<file path="src/rtl/amiq_i2c_slave.sv">
// rtl/amiq_i2c_slave.sv - I2C register slave (7-bit address, 16x8 register file, pointer auto-increment).
// Define AMIQ_I2C_SLAVE_CLK_STRETCH_EN to hold SCL low for STRETCH_CYCLES after every ACK/NACK bit.
module amiq_i2c_slave #(
  parameter logic [6:0]  SLAVE_ADDR     = 7'h50,
  parameter int unsigned STRETCH_CYCLES = 8
) (
  input  logic       clock,
  input  logic       reset,
  input  logic       scl_i,
  input  logic       sda_i,
  output logic       scl_o,
  output logic       sda_o,
  output logic       scl_o_en,
  output logic       sda_o_en,
  output logic       wr_valid,
  output logic [3:0] wr_addr,
  output logic [7:0] wr_data,
  output logic       busy
);

  typedef enum logic [2:0] {
    S_IDLE,
    S_ADDR,
    S_ADDR_ACK,
    S_WR_BYTE,
    S_WR_ACK,
    S_RD_BYTE,
    S_RD_ACK
  } state_e;

  state_e     state_q, state_d;
  logic       scl_meta_q, scl_q, scl_prev_q;
  logic       sda_meta_q, sda_q, sda_prev_q;
  logic [3:0] bit_cnt_q, bit_cnt_d;
  logic [7:0] shift_q, shift_d;
  logic [3:0] ptr_q, ptr_d;
  logic       first_q, first_d;
  logic       nack_q, nack_d;
  logic       busy_q, busy_d;
  logic       wr_en;
  logic       wr_valid_q;
  logic [3:0] wr_addr_q;
  logic [7:0] wr_data_q;
  logic [7:0] regfile_q [16];

  logic scl_rise, scl_fall, start_det, stop_det;

  if (STRETCH_CYCLES == 0 || STRETCH_CYCLES > 255) begin : g_bad_stretch
    $error("STRETCH_CYCLES must be in 1..255");
  end

  always_ff @(posedge clock) begin
    if (reset) begin
      scl_meta_q <= 1'b1;
      scl_q      <= 1'b1;
      scl_prev_q <= 1'b1;
      sda_meta_q <= 1'b1;
      sda_q      <= 1'b1;
      sda_prev_q <= 1'b1;
    end else begin
      scl_meta_q <= scl_i;
      scl_q      <= scl_meta_q;
      scl_prev_q <= scl_q;
      sda_meta_q <= sda_i;
      sda_q      <= sda_meta_q;
      sda_prev_q <= sda_q;
    end
  end

  assign scl_rise  = scl_q & ~scl_prev_q;
  assign scl_fall  = ~scl_q & scl_prev_q;
  assign start_det = scl_q & scl_prev_q & sda_prev_q & ~sda_q;
  assign stop_det  = scl_q & scl_prev_q & ~sda_prev_q & sda_q;

  always_ff @(posedge clock) begin
    if (reset) begin
      state_q   <= S_IDLE;
      bit_cnt_q <= 4'd0;
      shift_q   <= 8'd0;
      ptr_q     <= 4'd0;
      first_q   <= 1'b0;
      nack_q    <= 1'b0;
      busy_q    <= 1'b0;
    end else begin
      state_q   <= state_d;
      bit_cnt_q <= bit_cnt_d;
      shift_q   <= shift_d;
      ptr_q     <= ptr_d;
      first_q   <= first_d;
      nack_q    <= nack_d;
      busy_q    <= busy_d;
    end
  end

  // Bit 8 is counted on its rising edge; the byte is acted on at the falling edge that ends it.
  always_comb begin
    state_d   = state_q;
    bit_cnt_d = bit_cnt_q;
    shift_d   = shift_q;
    ptr_d     = ptr_q;
    first_d   = first_q;
    nack_d    = nack_q;
    busy_d    = busy_q;
    wr_en     = 1'b0;
    if (stop_det) begin
      state_d = S_IDLE;
      busy_d  = 1'b0;
    end else if (start_det) begin
      state_d   = S_ADDR;
      bit_cnt_d = 4'd0;
      busy_d    = 1'b1;
    end else begin
      case (state_q)
        S_ADDR: begin
          if (scl_rise) begin
            shift_d   = {shift_q[6:0], sda_q};
            bit_cnt_d = bit_cnt_q + 4'd1;
          end else if (scl_fall && bit_cnt_q == 4'd8) begin
            state_d = (shift_q[7:1] == SLAVE_ADDR) ? S_ADDR_ACK : S_IDLE;
          end
        end
        S_ADDR_ACK: begin
          if (scl_fall) begin
            bit_cnt_d = 4'd0;
            if (shift_q[0]) begin
              state_d = S_RD_BYTE;
              shift_d = regfile_q[ptr_q];
            end else begin
              state_d = S_WR_BYTE;
              first_d = 1'b1;
            end
          end
        end
        S_WR_BYTE: begin
          if (scl_rise) begin
            shift_d   = {shift_q[6:0], sda_q};
            bit_cnt_d = bit_cnt_q + 4'd1;
          end else if (scl_fall && bit_cnt_q == 4'd8) begin
            state_d = S_WR_ACK;
            if (first_q) begin
              ptr_d   = shift_q[3:0];
              first_d = 1'b0;
            end else begin
              wr_en = 1'b1;
              ptr_d = ptr_q + 4'd1;
            end
          end
        end
        S_WR_ACK: begin
          if (scl_fall) begin
            state_d   = S_WR_BYTE;
            bit_cnt_d = 4'd0;
          end
        end
        S_RD_BYTE: begin
          if (scl_rise) begin
            bit_cnt_d = bit_cnt_q + 4'd1;
          end else if (scl_fall) begin
            if (bit_cnt_q == 4'd8) begin
              state_d = S_RD_ACK;
              ptr_d   = ptr_q + 4'd1;
            end else begin
              shift_d = {shift_q[6:0], 1'b0};
            end
          end
        end
        S_RD_ACK: begin
          if (scl_rise) begin
            nack_d = sda_q;
          end else if (scl_fall) begin
            if (!nack_q) begin
              state_d   = S_RD_BYTE;
              shift_d   = regfile_q[ptr_q];
              bit_cnt_d = 4'd0;
            end else begin
              state_d = S_IDLE;
            end
          end
        end
        default: state_d = state_q;
      endcase
    end
  end

  always_comb begin
    sda_o_en = 1'b0;
    case (state_q)
      S_ADDR_ACK, S_WR_ACK: sda_o_en = 1'b1;
      S_RD_BYTE:            sda_o_en = ~shift_q[7];
      default:              sda_o_en = 1'b0;
    endcase
  end

  always_ff @(posedge clock) begin
    if (reset) begin
      wr_valid_q <= 1'b0;
      wr_addr_q  <= 4'd0;
      wr_data_q  <= 8'd0;
      for (int i = 0; i < 16; i++) begin
        regfile_q[i] <= 8'd0;
      end
    end else begin
      wr_valid_q <= wr_en;
      if (wr_en) begin
        wr_addr_q        <= ptr_q;
        wr_data_q        <= shift_q;
        regfile_q[ptr_q] <= shift_q;
      end
    end
  end

`ifdef AMIQ_I2C_SLAVE_CLK_STRETCH_EN
  localparam logic [7:0] STRETCH_LOAD = 8'(STRETCH_CYCLES);
  logic [7:0] stretch_q;
  logic       ack_end;

  assign ack_end = scl_fall && !stop_det && !start_det &&
                   (state_q inside {S_ADDR_ACK, S_WR_ACK, S_RD_ACK});

  always_ff @(posedge clock) begin
    if (reset) begin
      stretch_q <= 8'd0;
    end else if (ack_end) begin
      stretch_q <= STRETCH_LOAD;
    end else if (stretch_q != 8'd0) begin
      stretch_q <= stretch_q - 8'd1;
    end
  end

  assign scl_o_en = (stretch_q != 8'd0);
`else
  assign scl_o_en = 1'b0;
`endif

  assign scl_o    = 1'b0;
  assign sda_o    = 1'b0;
  assign wr_valid = wr_valid_q;
  assign wr_addr  = wr_addr_q;
  assign wr_data  = wr_data_q;
  assign busy     = busy_q;

endmodule

</file>
<file path="config.mk">
export PLATFORM = asap7
export DESIGN_NAME = amiq_i2c_slave
export DESIGN_NICKNAME = d
export VERILOG_FILES = /design/src/rtl/amiq_i2c_slave.sv
export SDC_FILE = /design/constraint.sdc
export NUM_CORES = 1
export LEC_CHECK = 0
export BUFFER_PORTS_ARGS = -buffer_cell BUFx2_ASAP7_75t_R
export CORE_AREA = 1 1 17.6 17.8
export CORNER = BC
export DETAILED_ROUTE_END_ITERATION = 10
export DIE_AREA = 0 0 18.6 18.8
export PLACE_DENSITY_LB_ADDON = 0.12
export SYNTH_ARGS = -nofsm -noshare
export SYNTH_HDL_FRONTEND = slang
export SYNTH_SLANG_ARGS = --single-unit
</file>
<file path="constraint.sdc">
# times in ps, capacitances in fF
create_clock -name clock -period 255 [get_ports clock]
set_input_delay 25.5 -clock clock [delete_from_list [all_inputs] [get_ports clock]]
set_output_delay 25.5 -clock clock [all_outputs]
set_load 5 [all_outputs]
</file>
; Word-level counts from Yosys, hierarchy flattened
; Memories as Yosys holds them, arrays and structs flattened. A register that Yosys moved wholly into a read port is not among the register bits.
; Index checks and enable logic that the tools add are counted.
[word_totals]
in_bits = 4
ff_bits = 41
ram_bits = 128
n_memories = 1
output_inout_bits = 18
[op_classes]
reduce_logical = 21
bitwise = 14
eq_ne = 38
mux = 62
add_sub_neg = 2
[mem_list]
columns = name, words, width, rd, rd_clocked_by_memory_dff, wr, line_no
row1 = regfile_q, 16, 8, 1, 1, 16, 44  ; logic [7:0] regfile_q [16];
[ops]
columns = operator, n
row1 = $mux W8, 10
row2 = $mux W4, 15
row3 = $mux W3, 13
row4 = $ne A3 B3 Y1 const B, 12
row5 = $reduce_and A12 Y1, 3
row6 = $pmux W8 S4, 1
row7 = $ne A2 B2 Y1 const B, 15
row8 = $pmux W3 S6, 1
row9 = $mux W1, 17
row10 = $reduce_and A7 Y1, 2
row11 = $pmux W4 S3, 1
row12 = $reduce_and A11 Y1, 1
row13 = $eq A3 B3 Y1 const B, 3
row14 = $add A4 B1 Y4 const B, 2
row15 = $pmux W4 S2, 1
row16 = $reduce_and A8 Y1, 1
row17 = $reduce_bool A4 Y1, 2
row18 = $reduce_or A8 Y1, 1
row19 = $and A1 B1 Y1, 7
row20 = $eq A7 B7 Y1 const B, 1
row21 = $not A1 Y1, 7
row22 = $reduce_bool A7 Y1, 1
row23 = $eq A3 B2 Y1 const B, 2
row24 = $ne A3 B1 Y1 const B, 2
row25 = 11 further kinds, 16

; Depth between registers and ports, before layout
; Gate-level depths: netlist of run 1.
[logic_depth]
depth_word = 13
mapped_depth = 9

; Least setup slack after synthesis of run 1
; Ideal clock, no wire load.
[synth_path]
path_type = register to register
start = register bit_cnt_q[0]
end = memory regfile_q[12][5]
path_stages_with_launch = 9
required_ps = 241.7
setup_slack_ps = 36.6
setup_time_ps = 13.3
arrival_ps = 205.1
cell_sequence = DFFHQNx1 -> AND4x1 -> BUFx3 -> NAND3x2 -> BUFx6f -> OR3x1 -> OR4x1 -> BUFx6f -> OAI22x1
[synth_lines]
columns = element, line_no
row1 = start: declaration, 34  ; logic [3:0] bit_cnt_q, bit_cnt_d;
row2 = start signal: assignment, 86  ; bit_cnt_q <= bit_cnt_d;
row3 = end: declaration, 44

==> metrics.cfg, run 1 <==
[yosys]
syn_inst = 909
synth_area_leaders = DFFHQNx1 (41%), OAI22x1 (14%), OA211x2 (8.2%)
synth_cell_types = 37
synth_flop_cell = DFFHQNx1
ys_seq_area_share_pct = 41.2
async_flop_share_pct = 0
yosysWarnings = 1
synth_area_um2 = 122
syn_avg_cell_area_um2 = 0.135
synth-seq-cells = 173
synth_top_cell_by_area = DFFHQNx1
synth_top_area_share_pct = 41.2

[layout]
antenna_cells = 0
final_layout_size_suffix_gt1_share_pct = 27.9
stdcell_count = 1038
num-nets-final = 907
layout_commonest_cell = DFFHQNx1
synthToLayoutAreaGrowth_pct = 6.51
most-common-layout-cells = DFFHQNx1 (172), OAI22x1 (121), INVx1 (102), NAND2x1 (89), OA211x2 (86)
multi_input_area_um2 = 59.0
seqCellArea_um2 = 50.5
n_fill_cell = 1365

[sta]
hold_violations = 0
tns_ps = 0
post-route-min-period_ps = 249
drv_slew = 0
rsz0062_at_grt = no
clock_skew_ps = 6.34
max-slew-margin-rel_pct = 68.7
tightest_slew_ps = 100
setup_viol = 0
worst_slack_ps = 5.90
finalCritPeriodShare_pct = 97.7
max_freq_mhz = 4010

[power]
power_mw = 2.06
vdd_ir_drop_max_mv = 9.59
cellPowerDensity_mw_per_mm2 = 15800
leakage_nw = 83.2

[clock_tree]
cts_buffers = 17
clk_latency_ps = 66
htree_levels = 4
cts_sinks = 173
cts.reportedPaths.clkPinSlew_ps = 19
cts_post_setup_buffers_inserted = 0
cts_root_buffer = BUFx4
cts_max_path_buffers = 2
cts_tree = built

[place]
dp_hpwl_um = 1940
dp.cells = 1000
place_ws_ps = 21.8
place.gp.congestion = 0.591
io_buffers = 18

[worst_setup_path]
crit_chain = BUFx24 -> OA211x2 -> OR3x1 -> AO33x2 -> OR3x1 -> OA211x2
cp_max_fo = 74
cpPeakStageDelay_ps = 49
path_class = flop to flop
cp-end-kind = flop
path_buf_inv = 1
crit_required_ps = 315
cp.arrival_ps = 309
cpMaxStageDelayCell = DFFHQNx2
startpoint_type = flop
path_delay_family = compound AO/OA/AOI/OAI gates

[grt]
overflow = 0
grt_pass1_vias = 7546
grt_max_degree = 75
grt_first_pass_wirelength_um = 4210
track_usage_pct = 9.77

[die]
start_util_pct = 44.9
dieHeight_um = 18.8
core-area_um2 = 272
boundaryPins = 22
die_area_um2 = 350
die_width_um = 18.6
fp-row-count = 61

[worst_hold_path]
hold_class = primary input to flop

[detailed_routing]
drtAntennaViolNets = 0
num_vias = 8557
drc = 0
wl_per_cell_um = 2.72
viasPerCell = 8.24
first_pass_iters = 3
drt_iter0_markers = 278
wl_um = 2830

[run_status]
outcome = complete, no violations

[run]
max-cap-violations = 0

-- per-stage QoR --
stage               utilization (%)  area, um^2  hold WS [ps]
finish                         47.9         130          2.42
global route                   47.9         130          1.19
floorplan                         -         122          30.1
global placement               45.4         124          30.6
CTS                            47.9         130          4.31
detailed placement             45.4         124          30.8
-- Yosys cell counts (8+ instances only) --
| cell type | instances |
|---|---|
| BUFx3 | 25 |
| AND2x2 | 16 |
| NAND2x1 | 89 |
| OR2x2 | 11 |
| AND3x1 | 29 |
| INVx1 | 102 |
| DFFHQNx1 | 173 |
| OAI22x1 | 121 |
| OR4x1 | 12 |
| AO21x1 | 29 |
| OR3x1 | 53 |
| OAI21x1 | 10 |
| AOI21x1 | 11 |
| OA211x2 | 86 |
| NOR2x1 | 8 |
| BUFx2 | 64 |
| OA21x2 | 24 |
-- state kept, by name, summed over array words and instances (netlist names), named ones only --
name        count
regfile_q     128
shift_q         8
wr_data         8
bit_cnt_q       4
ptr_q           4
wr_addr         4
state_q         3
busy            1
first_q         1
nack_q          1
scl_meta_q      1
scl_prev_q      1
scl_q           1
sda_meta_q      1
sda_prev_q      1
sda_q           1
wr_valid        1
-- final timing paths --
kind | slack, ps | cells after the start | end | from
max | 6 | 6 | shift_q[4] | flop
min reg2reg | 31 | 1 | sda_q | sda_meta_q
max reg2reg | 6 | 6 | shift_q[4] | flop
min | 2 | 3 | bit_cnt_q[2] | reset
-- worst min-delay path, delay by kind of cell --
| family | cells | cell delay (ps) |
|---|---|---|
| AOI/OAI and AO/OA | 1 | 12 |
| buffers and inverters | 2 | 42 |
-- timing repair --
| item | 4_1_cts | 5_1_grt |
|---|---|---|
| hold endpoints to repair | 2 | 0 |
| hold buffers | 6 | 0 |
| resized for setup | 0 | 0 |
| setup endpoints to repair | 0 | 1 |
-- power by group --
part           total, mW  internal (mW)  switching [mW]
clock network      0.959          0.494           0.466
registers           1.03           1.02         0.00196
logic             0.0736         0.0231          0.0504
-- routing by layer --
metal	part of all wire [%]	GRT usage, %	routed length (um)
M7	0	0	0
M4	8.5	2.33	239
M5	1.8	2.24	50
M3	50	20.1	1410
M2	40	23.0	1120
M6	0	0	0
-- layout make-up --
type / instances / area share (%)
tie: 3 / 0.101
clock inverter: 12 / 1.59
tap: 122 / 2.73
inverter: 104 / 3.57
multi-input combinational: 533 / 45.3
clock buffer: 20 / 3.12
sequential: 173 / 38.7
timing repair buffer: 71 / 4.81
-- cell families after synthesis --
logic type,synth area share (%)
simple gates,17.5
flops,41.2
buf+inv,10.4
xor+xnor,0.131
compound gates,30.6
other cells,0.0358
No activity file was read; power rests on OpenSTA's default activity.
==> run 2: changes to the inputs <==
Settings changed: CORE_AREA 1 1 17.6 17.8 to 1.5 1.5 18.1 18.3, DIE_AREA 0 0 18.6 18.8 to 0 0 19.6 19.8, MAX_ROUTING_LAYER from default to M5.
Clock period 255 ps to 290 ps, I/O delays scaled along.
==> run 2 against run 1 <==
  * First-iteration DRC count decreased by 15%
  * Count of clock-buffer cells in the layout unchanged
  * Register-to-register slack better by 26 ps
  * Wire length fell by 2.4%
  * Highest routed layer unchanged
==> metrics.cfg, run 2 (same netlist as run 1, synthesis figures left out) <==
[sta]
max-slew-margin-rel_pct = 46.5  ; -22 points
tns_ps = 0  ; unchanged
finalCritPeriodShare_pct = 88.9  ; -8.8 points
drv_slew = 0  ; unchanged
hold_violations = 0  ; unchanged
post-route-min-period_ps = 258  ; +8.61 ps
setup_viol = 0  ; unchanged
max_freq_mhz = 3880  ; -3.3%
rsz0062_at_grt = no
clock_skew_ps = 9.42  ; +3.08 ps
worst_slack_ps = 32.3  ; +26.4 ps
tightest_slew_ps = 171  ; +71.2 ps

[power]
vdd_ir_drop_max_mv = 5.68  ; -41%
swShare_pct = 24.8  ; -0.32 points
pwr-share-clk_pct = 44.4  ; -2.2 points
leakage_nw = 79.7  ; -4.2%
switchingPower_uw = 429  ; -17%
pwr-share-comb_pct = 3.3  ; -0.3 points
sequentialPowerShare_pct = 52.2  ; +2.4 points
internal_power_mw = 1.30  ; -16%
cellPowerDensity_mw_per_mm2 = 13500  ; -14%

[layout]
antenna_cells = 0  ; unchanged
layout_commonest_cell = DFFHQNx1
regMostFlops = regfile_q
synthToLayoutAreaGrowth_pct = 4.29
num-nets-final = 884  ; -2.5%
fin_util_pct = 46.7  ; -1.1 points
final_layout_size_suffix_gt1_share_pct = 26.1  ; -1.9 points
seqCellArea_um2 = 50.5  ; unchanged
largest_reg_flops = 128  ; unchanged
n_fill_cell = 1350  ; -1.1%
multi_input_area_um2 = 59.0  ; unchanged
most-common-layout-cells = DFFHQNx1 (172), OAI22x1 (121), INVx1 (102), NAND2x1 (89), OA211x2 (86)
stdcell_count = 1015  ; -2.2%

[clock_tree]
hold_buffers = 6  ; unchanged
clk_latency_ps = 68  ; +2 ps
cts_post_setup_buffers_inserted = 0  ; unchanged
cts_tree = built
htree_levels = 4  ; unchanged
cts_sinks = 173  ; unchanged
cts_resized = 0  ; unchanged
cts.reportedPaths.clkPinSlew_ps = 18  ; about the same
cts_max_path_buffers = 2  ; unchanged
cts_root_buffer = BUFx4
cts_buffers = 17  ; unchanged

[worst_hold_path]
min_delay_path_depth = 3  ; unchanged
hp-start = reset
hold_class = primary input to flop
hold_end = bit_cnt_q[2]

[die]
boundaryPins = 22  ; unchanged
die_area_um2 = 388  ; +11%
fp-row-count = 61  ; unchanged
dieHeight_um = 19.8  ; +5.3%
core-area_um2 = 273  ; +0.33%
die_width_um = 19.6  ; +5.4%
start_util_pct = 44.8  ; -0.15 points

[worst_setup_path]
crit_chain = AND4x1 -> NAND3x2 -> OR3x1 -> OR3x1 -> OAI22x1
path_class = flop to flop
startpoint_type = flop
crit_required_ps = 339  ; +24 ps
cp_max_fo = 13  ; -82%
r2r_end = regfile_q[8][2]
r2r_start = bit_cnt_q[0]
crit_top_cell = OR3x1
cp.arrival_ps = 307  ; -3 ps
cpPeakStageDelay_ps = 54  ; +5 ps
cpMaxStageDelayCell = DFFHQNx1
worstSetupStartpoint = bit_cnt_q[0]
reg2regPathDepth = 5  ; -1
cp-end-kind = flop
r2r_slack_ps = 32  ; +26 ps

[place]
dp_hpwl_um = 1910  ; -1.6%
dp.cells = 977  ; -2.3%
place.gp.congestion = 0.647  ; +9.5%
io_buffers = 18  ; unchanged
place_ws_ps = 38.4  ; +16.6 ps

[grt]
grt_max_degree = 60  ; -20%
track_usage_pct = 11.2  ; +1.4 points
overflow = 0  ; unchanged
grt_pass1_vias = 7489  ; -0.76%
grt_first_pass_wirelength_um = 4190  ; -0.45%

[detailed_routing]
drt_iter0_markers = 236  ; -15%
num_vias = 8419  ; -1.6%
drc = 0  ; unchanged
drtAntennaViolNets = 0  ; unchanged
wl_m2_um = 1140  ; +1.3%
wl_per_cell_um = 2.72  ; -0.16%
wl_m3_um = 1380  ; -2.1%
first_pass_iters = 4  ; +1
viasPerCell = 8.29  ; +0.62%
dr_wl_m4_um = 178  ; -26%
top_layer = M5
wl_um = 2760  ; -2.4%

[run_status]
outcome = complete, no violations

[run]
max-cap-violations = 0  ; unchanged

==> run 2: changes by cell type in the layout (fill, tap and decap cells not counted), sizes merged <==
cell / previous run / this run
INV: 113 / 112
CKINVDC: 3 / 4
BUF: 91 / 68
==> run 2: worst max path at each step <==
stage	endpoint	slack, ps	depth (start not counted)
after CTS	regfile_q[13][6]	32	5
after global placement	shift_q[6]	39	7
after detailed placement	shift_q[6]	38	7
after global routing	regfile_q[13][1]	25	6
final	regfile_q[8][2]	32	5
after floorplan	regfile_q[12][5]	72	8
==> run 2: critical path: cells and delay by family (launching register included) <==
| kind | cells | cell delay [ps] |
|---|---|---|
| AOI/OAI and AO/OA | 1 | 19 |
| DFF | 1 | 54 |
| and+or+nand+nor | 4 | 161 |
==> run 2: layer usage <==
metal  track usage (%)  vias to the layer above
M4                1.65                       56
M7                   -                        -
M5                2.00                        0
M3                17.8                      468
M6                   -                        0
M1                   -                     3158
M2                20.1                     4737
==> run 2: area by class of cell <==
class	count	share of cell area (%)
Clock buffer	20	2.91
Clock inverter	12	1.58
Inverter	104	3.65
Multi-Input combinational cell	533	46.3
Sequential cell	173	39.6
Tap cell	122	2.79
Tie cell	3	0.103
Timing Repair Buffer	48	3.11
==> run 2: power by group through the flow <==
stage | clock network [mW] | logic (mW) | registers [mW]
final | 0.768 | 0.0575 | 0.903
after global routing | 0.800 | 0.0596 | 0.902
after CTS | 0.774 | 0.0572 | 0.904
after detailed placement | 0 | 0.0555 | 0.934
after global placement | 0 | 0.0549 | 0.934
after floorplan | 0 | 0.0563 | 0.933
==> run 2: stage by stage <==
step | total power, mW | hold WS [ps] | area (um^2)
finish | 1.73 | 6.97 | 128
global route | 1.76 | 5.08 | 128
CTS | 1.73 | 2.71 | 128
detailed placement | 0.989 | 30.6 | 121
global placement | 0.988 | 30.9 | 121
floorplan | 0.989 | 30.4 | 122
==> run 3: changes to the inputs <==
Settings changed: CORE_AREA 1.5 1.5 18.1 18.3 to 1.5 1.5 26.4 21.6, DIE_AREA 0 0 19.6 19.8 to 0 0 27.9 23.1.
==> run 3 against run 2 <==
  * Design area up 1.8%
  * First-iteration DRC count grew 37%
  * Sequential share of layout area is 0.70 points lower
  * Power up 17%
  * Fmax rose by 0.24%
  * Clock power grew 37%
  * Count of clock-buffer cells in the layout is 4 higher
  * Wire length grew 21%
  * Flip-flop and latch count is the same
  * Critical endpoint is now shift_q[3]
  * Largest power group is now clock
==> metrics.cfg, run 3 (same netlist as run 1, synthesis figures left out) <==
[run_status]
outcome = complete, no violations

[place]
dp_hpwl_um = 2330  ; +22%
place.gp.congestion = 0.625  ; -3.4%
placed_cell_area_um2 = 122  ; +0.89%
place_ws_ps = 36.8  ; -1.56 ps
io_buffers = 18  ; unchanged

[die]
die_area_um2 = 644  ; +66%
fp-row-count = 74  ; +21%
die_width_um = 27.9  ; +42%
dieHeight_um = 23.1  ; +17%
core-area_um2 = 496  ; +82%
start_util_pct = 24.6  ; -20 points
boundaryPins = 22  ; unchanged

[worst_setup_path]
critPathCapture = shift_q[3]
cp_max_fo = 11  ; -2
r2r_end = shift_q[3]
reg2regPathDepth = 6  ; +1
startpoint_type = flop
worstSetupStartpoint = scl_q
cpPeakStageDelay_ps = 64  ; +10 ps
r2r_start = scl_q
cp-end-kind = flop
path_buf_inv = 1  ; +1
crit_chain = INVx1 -> OR5x1 -> AND4x1 -> OR4x1 -> OR3x1 -> OA211x2
r2r_slack_ps = 33  ; about the same
path_class = flop to flop
path_delay_family = simple AND/OR/NAND/NOR gates
cpMaxStageDelayCell = DFFHQNx1
crit_required_ps = 346  ; +7 ps
cp.depth = 6  ; +1
cp.arrival_ps = 313  ; +6 ps

[grt]
grt_pass1_vias = 7362  ; -1.7%
grt_first_pass_wirelength_um = 4790  ; +14%
grt_max_degree = 42  ; -30%
overflow = 0  ; unchanged
grt_use_m2_pct = 16.7  ; -3.4 points
track_usage_pct = 8.13  ; -3.0 points
grtUsagem4_pct = 1.83  ; +0.18 points
use_m3_pct = 10.9  ; -6.9 points
busiest_layer = M2

[layout]
final_layout_size_suffix_gt1_share_pct = 26.1  ; unchanged
stdcell_area_um2 = 130  ; +1.8%
n_fill_cell = 2167  ; +61%
antenna_cells = 0  ; unchanged
synthToLayoutAreaGrowth_pct = 6.16
most-common-layout-cells = DFFHQNx1 (172), OAI22x1 (121), INVx1 (102), NAND2x1 (89), OA211x2 (86)
layout_commonest_cell = DFFHQNx1
regMostFlops = regfile_q
largest_reg_flops = 128  ; unchanged
num-nets-final = 885  ; +0.11%

[clock_tree]
clk_latency_ps = 62  ; -6 ps
cts_max_path_buffers = 2  ; unchanged
cts_root_buffer = BUFx8
cts_buffers = 17  ; unchanged
cts_tree = built
cts_sinks = 173  ; unchanged
cts_resized = 0  ; unchanged
htree_levels = 4  ; unchanged
cts.reportedPaths.clkPinSlew_ps = 11  ; -7 ps

[detailed_routing]
num_vias = 8412  ; -0.083%
first_pass_iters = 5  ; +1
wl_um = 3340  ; +21%
drt_iter0_markers = 323  ; +37%
drtAntennaViolNets = 0  ; unchanged
wl_m3_um = 1460  ; +5.5%
viasPerCell = 8.08  ; -2.6%
dr_wl_m4_um = 157  ; -12%
drc = 0  ; unchanged
wl_m2_um = 1660  ; +46%
wl_per_cell_um = 3.21  ; +18%

[power]
leakage_nw = 82.4  ; +3.4%
cellPowerDensity_mw_per_mm2 = 15500  ; +15%
power_mw = 2.01  ; +17%
vdd_ir_drop_max_mv = 6.31  ; +11%

[sta]
finalCritPeriodShare_pct = 88.7  ; -0.21 points
worst_slack_ps = 32.9  ; +0.617 ps
max-slew-margin-rel_pct = 70.6  ; +24 points
max_freq_mhz = 3890  ; +0.24%
drv_slew = 0  ; unchanged
rsz0062_at_grt = no
hold_violations = 0  ; unchanged
tns_ps = 0  ; unchanged
clock_skew_ps = 5.22  ; -4.20 ps
hold_slack_ps = 4.73  ; -2.23 ps
tightest_slew_ps = 94.0  ; -77.3 ps
setup_viol = 0  ; unchanged
post-route-min-period_ps = 257  ; -0.617 ps

[run]
max-cap-violations = 0  ; unchanged

[worst_hold_path]
hold_class = primary input to flop

-- run 3: cell count changes in the layout (fill, tap and decap cells not counted), sizes merged --
cell	previous run	this run
INV	112	111
CKINVDC	4	0
BUF	68	73
-- run 3: routing by layer --
layer | up-vias | share of wire (%)
M1 | 3159 | -
M2 | 4919 | 50
M3 | 277 | 44
M4 | 57 | 4.7
M5 | 0 | 1.9
M6 | 0 | 0
M7 | - | 0
-- run 3: how the worst min path moves through the flow --
stage / from / end / slack [ps] / cells after the start
final: scl_i / scl_meta_q / 5 / 4
after global routing: scl_i / scl_meta_q / 1 / 4
after CTS: scl_i / scl_meta_q / 0.7 / 4
after detailed placement: scl_meta_q / scl_q / 31 / 1
after global placement: scl_meta_q / scl_q / 30 / 1
after floorplan: scl_meta_q / scl_q / 30 / 1
-- run 3: power breakdown --
group	internal [mW]	total, mW	switching, mW
Sequential	0.904	0.907	0.00241
Combinational	0.0148	0.0584	0.0436
Clock	0.644	1.05	0.405
-- run 3: layout make-up --
| type | count | area (um^2) | share of cell area (%) |
|---|---|---|---|
| tie cells | 3 | 0.131 | 0.101 |
| clock inverters | 7 | 0.612 | 0.472 |
| flip-flops and latches | 173 | 50.5 | 38.9 |
| well taps | 148 | 4.32 | 3.32 |
| clock buffers | 24 | 6.47 | 4.99 |
| multi-input cells | 533 | 59.0 | 45.5 |
| inverters | 104 | 4.65 | 3.58 |
| repair buffers | 49 | 4.14 | 3.19 |
-- run 3: repair_timing --
item / 4_1_cts / 5_1_grt
setup buffers: 0 / 0
hold buffers: 4 / 0
endpoints found under the hold margin: 2 / 0
-- run 3: stage by stage --
stage                     util (%)  cells
after floorplan                  -    911
after global placement        24.7   1006
after detailed placement      24.7   1006
after CTS                     26.2   1041
after global routing          26.2   1041
final                         26.2   1041
-- run 3: tightest hold or removal path: stages --
cell and delay [ps]:
BUFx2 10, BUFx2 12, BUFx2 12, OR2x2 15
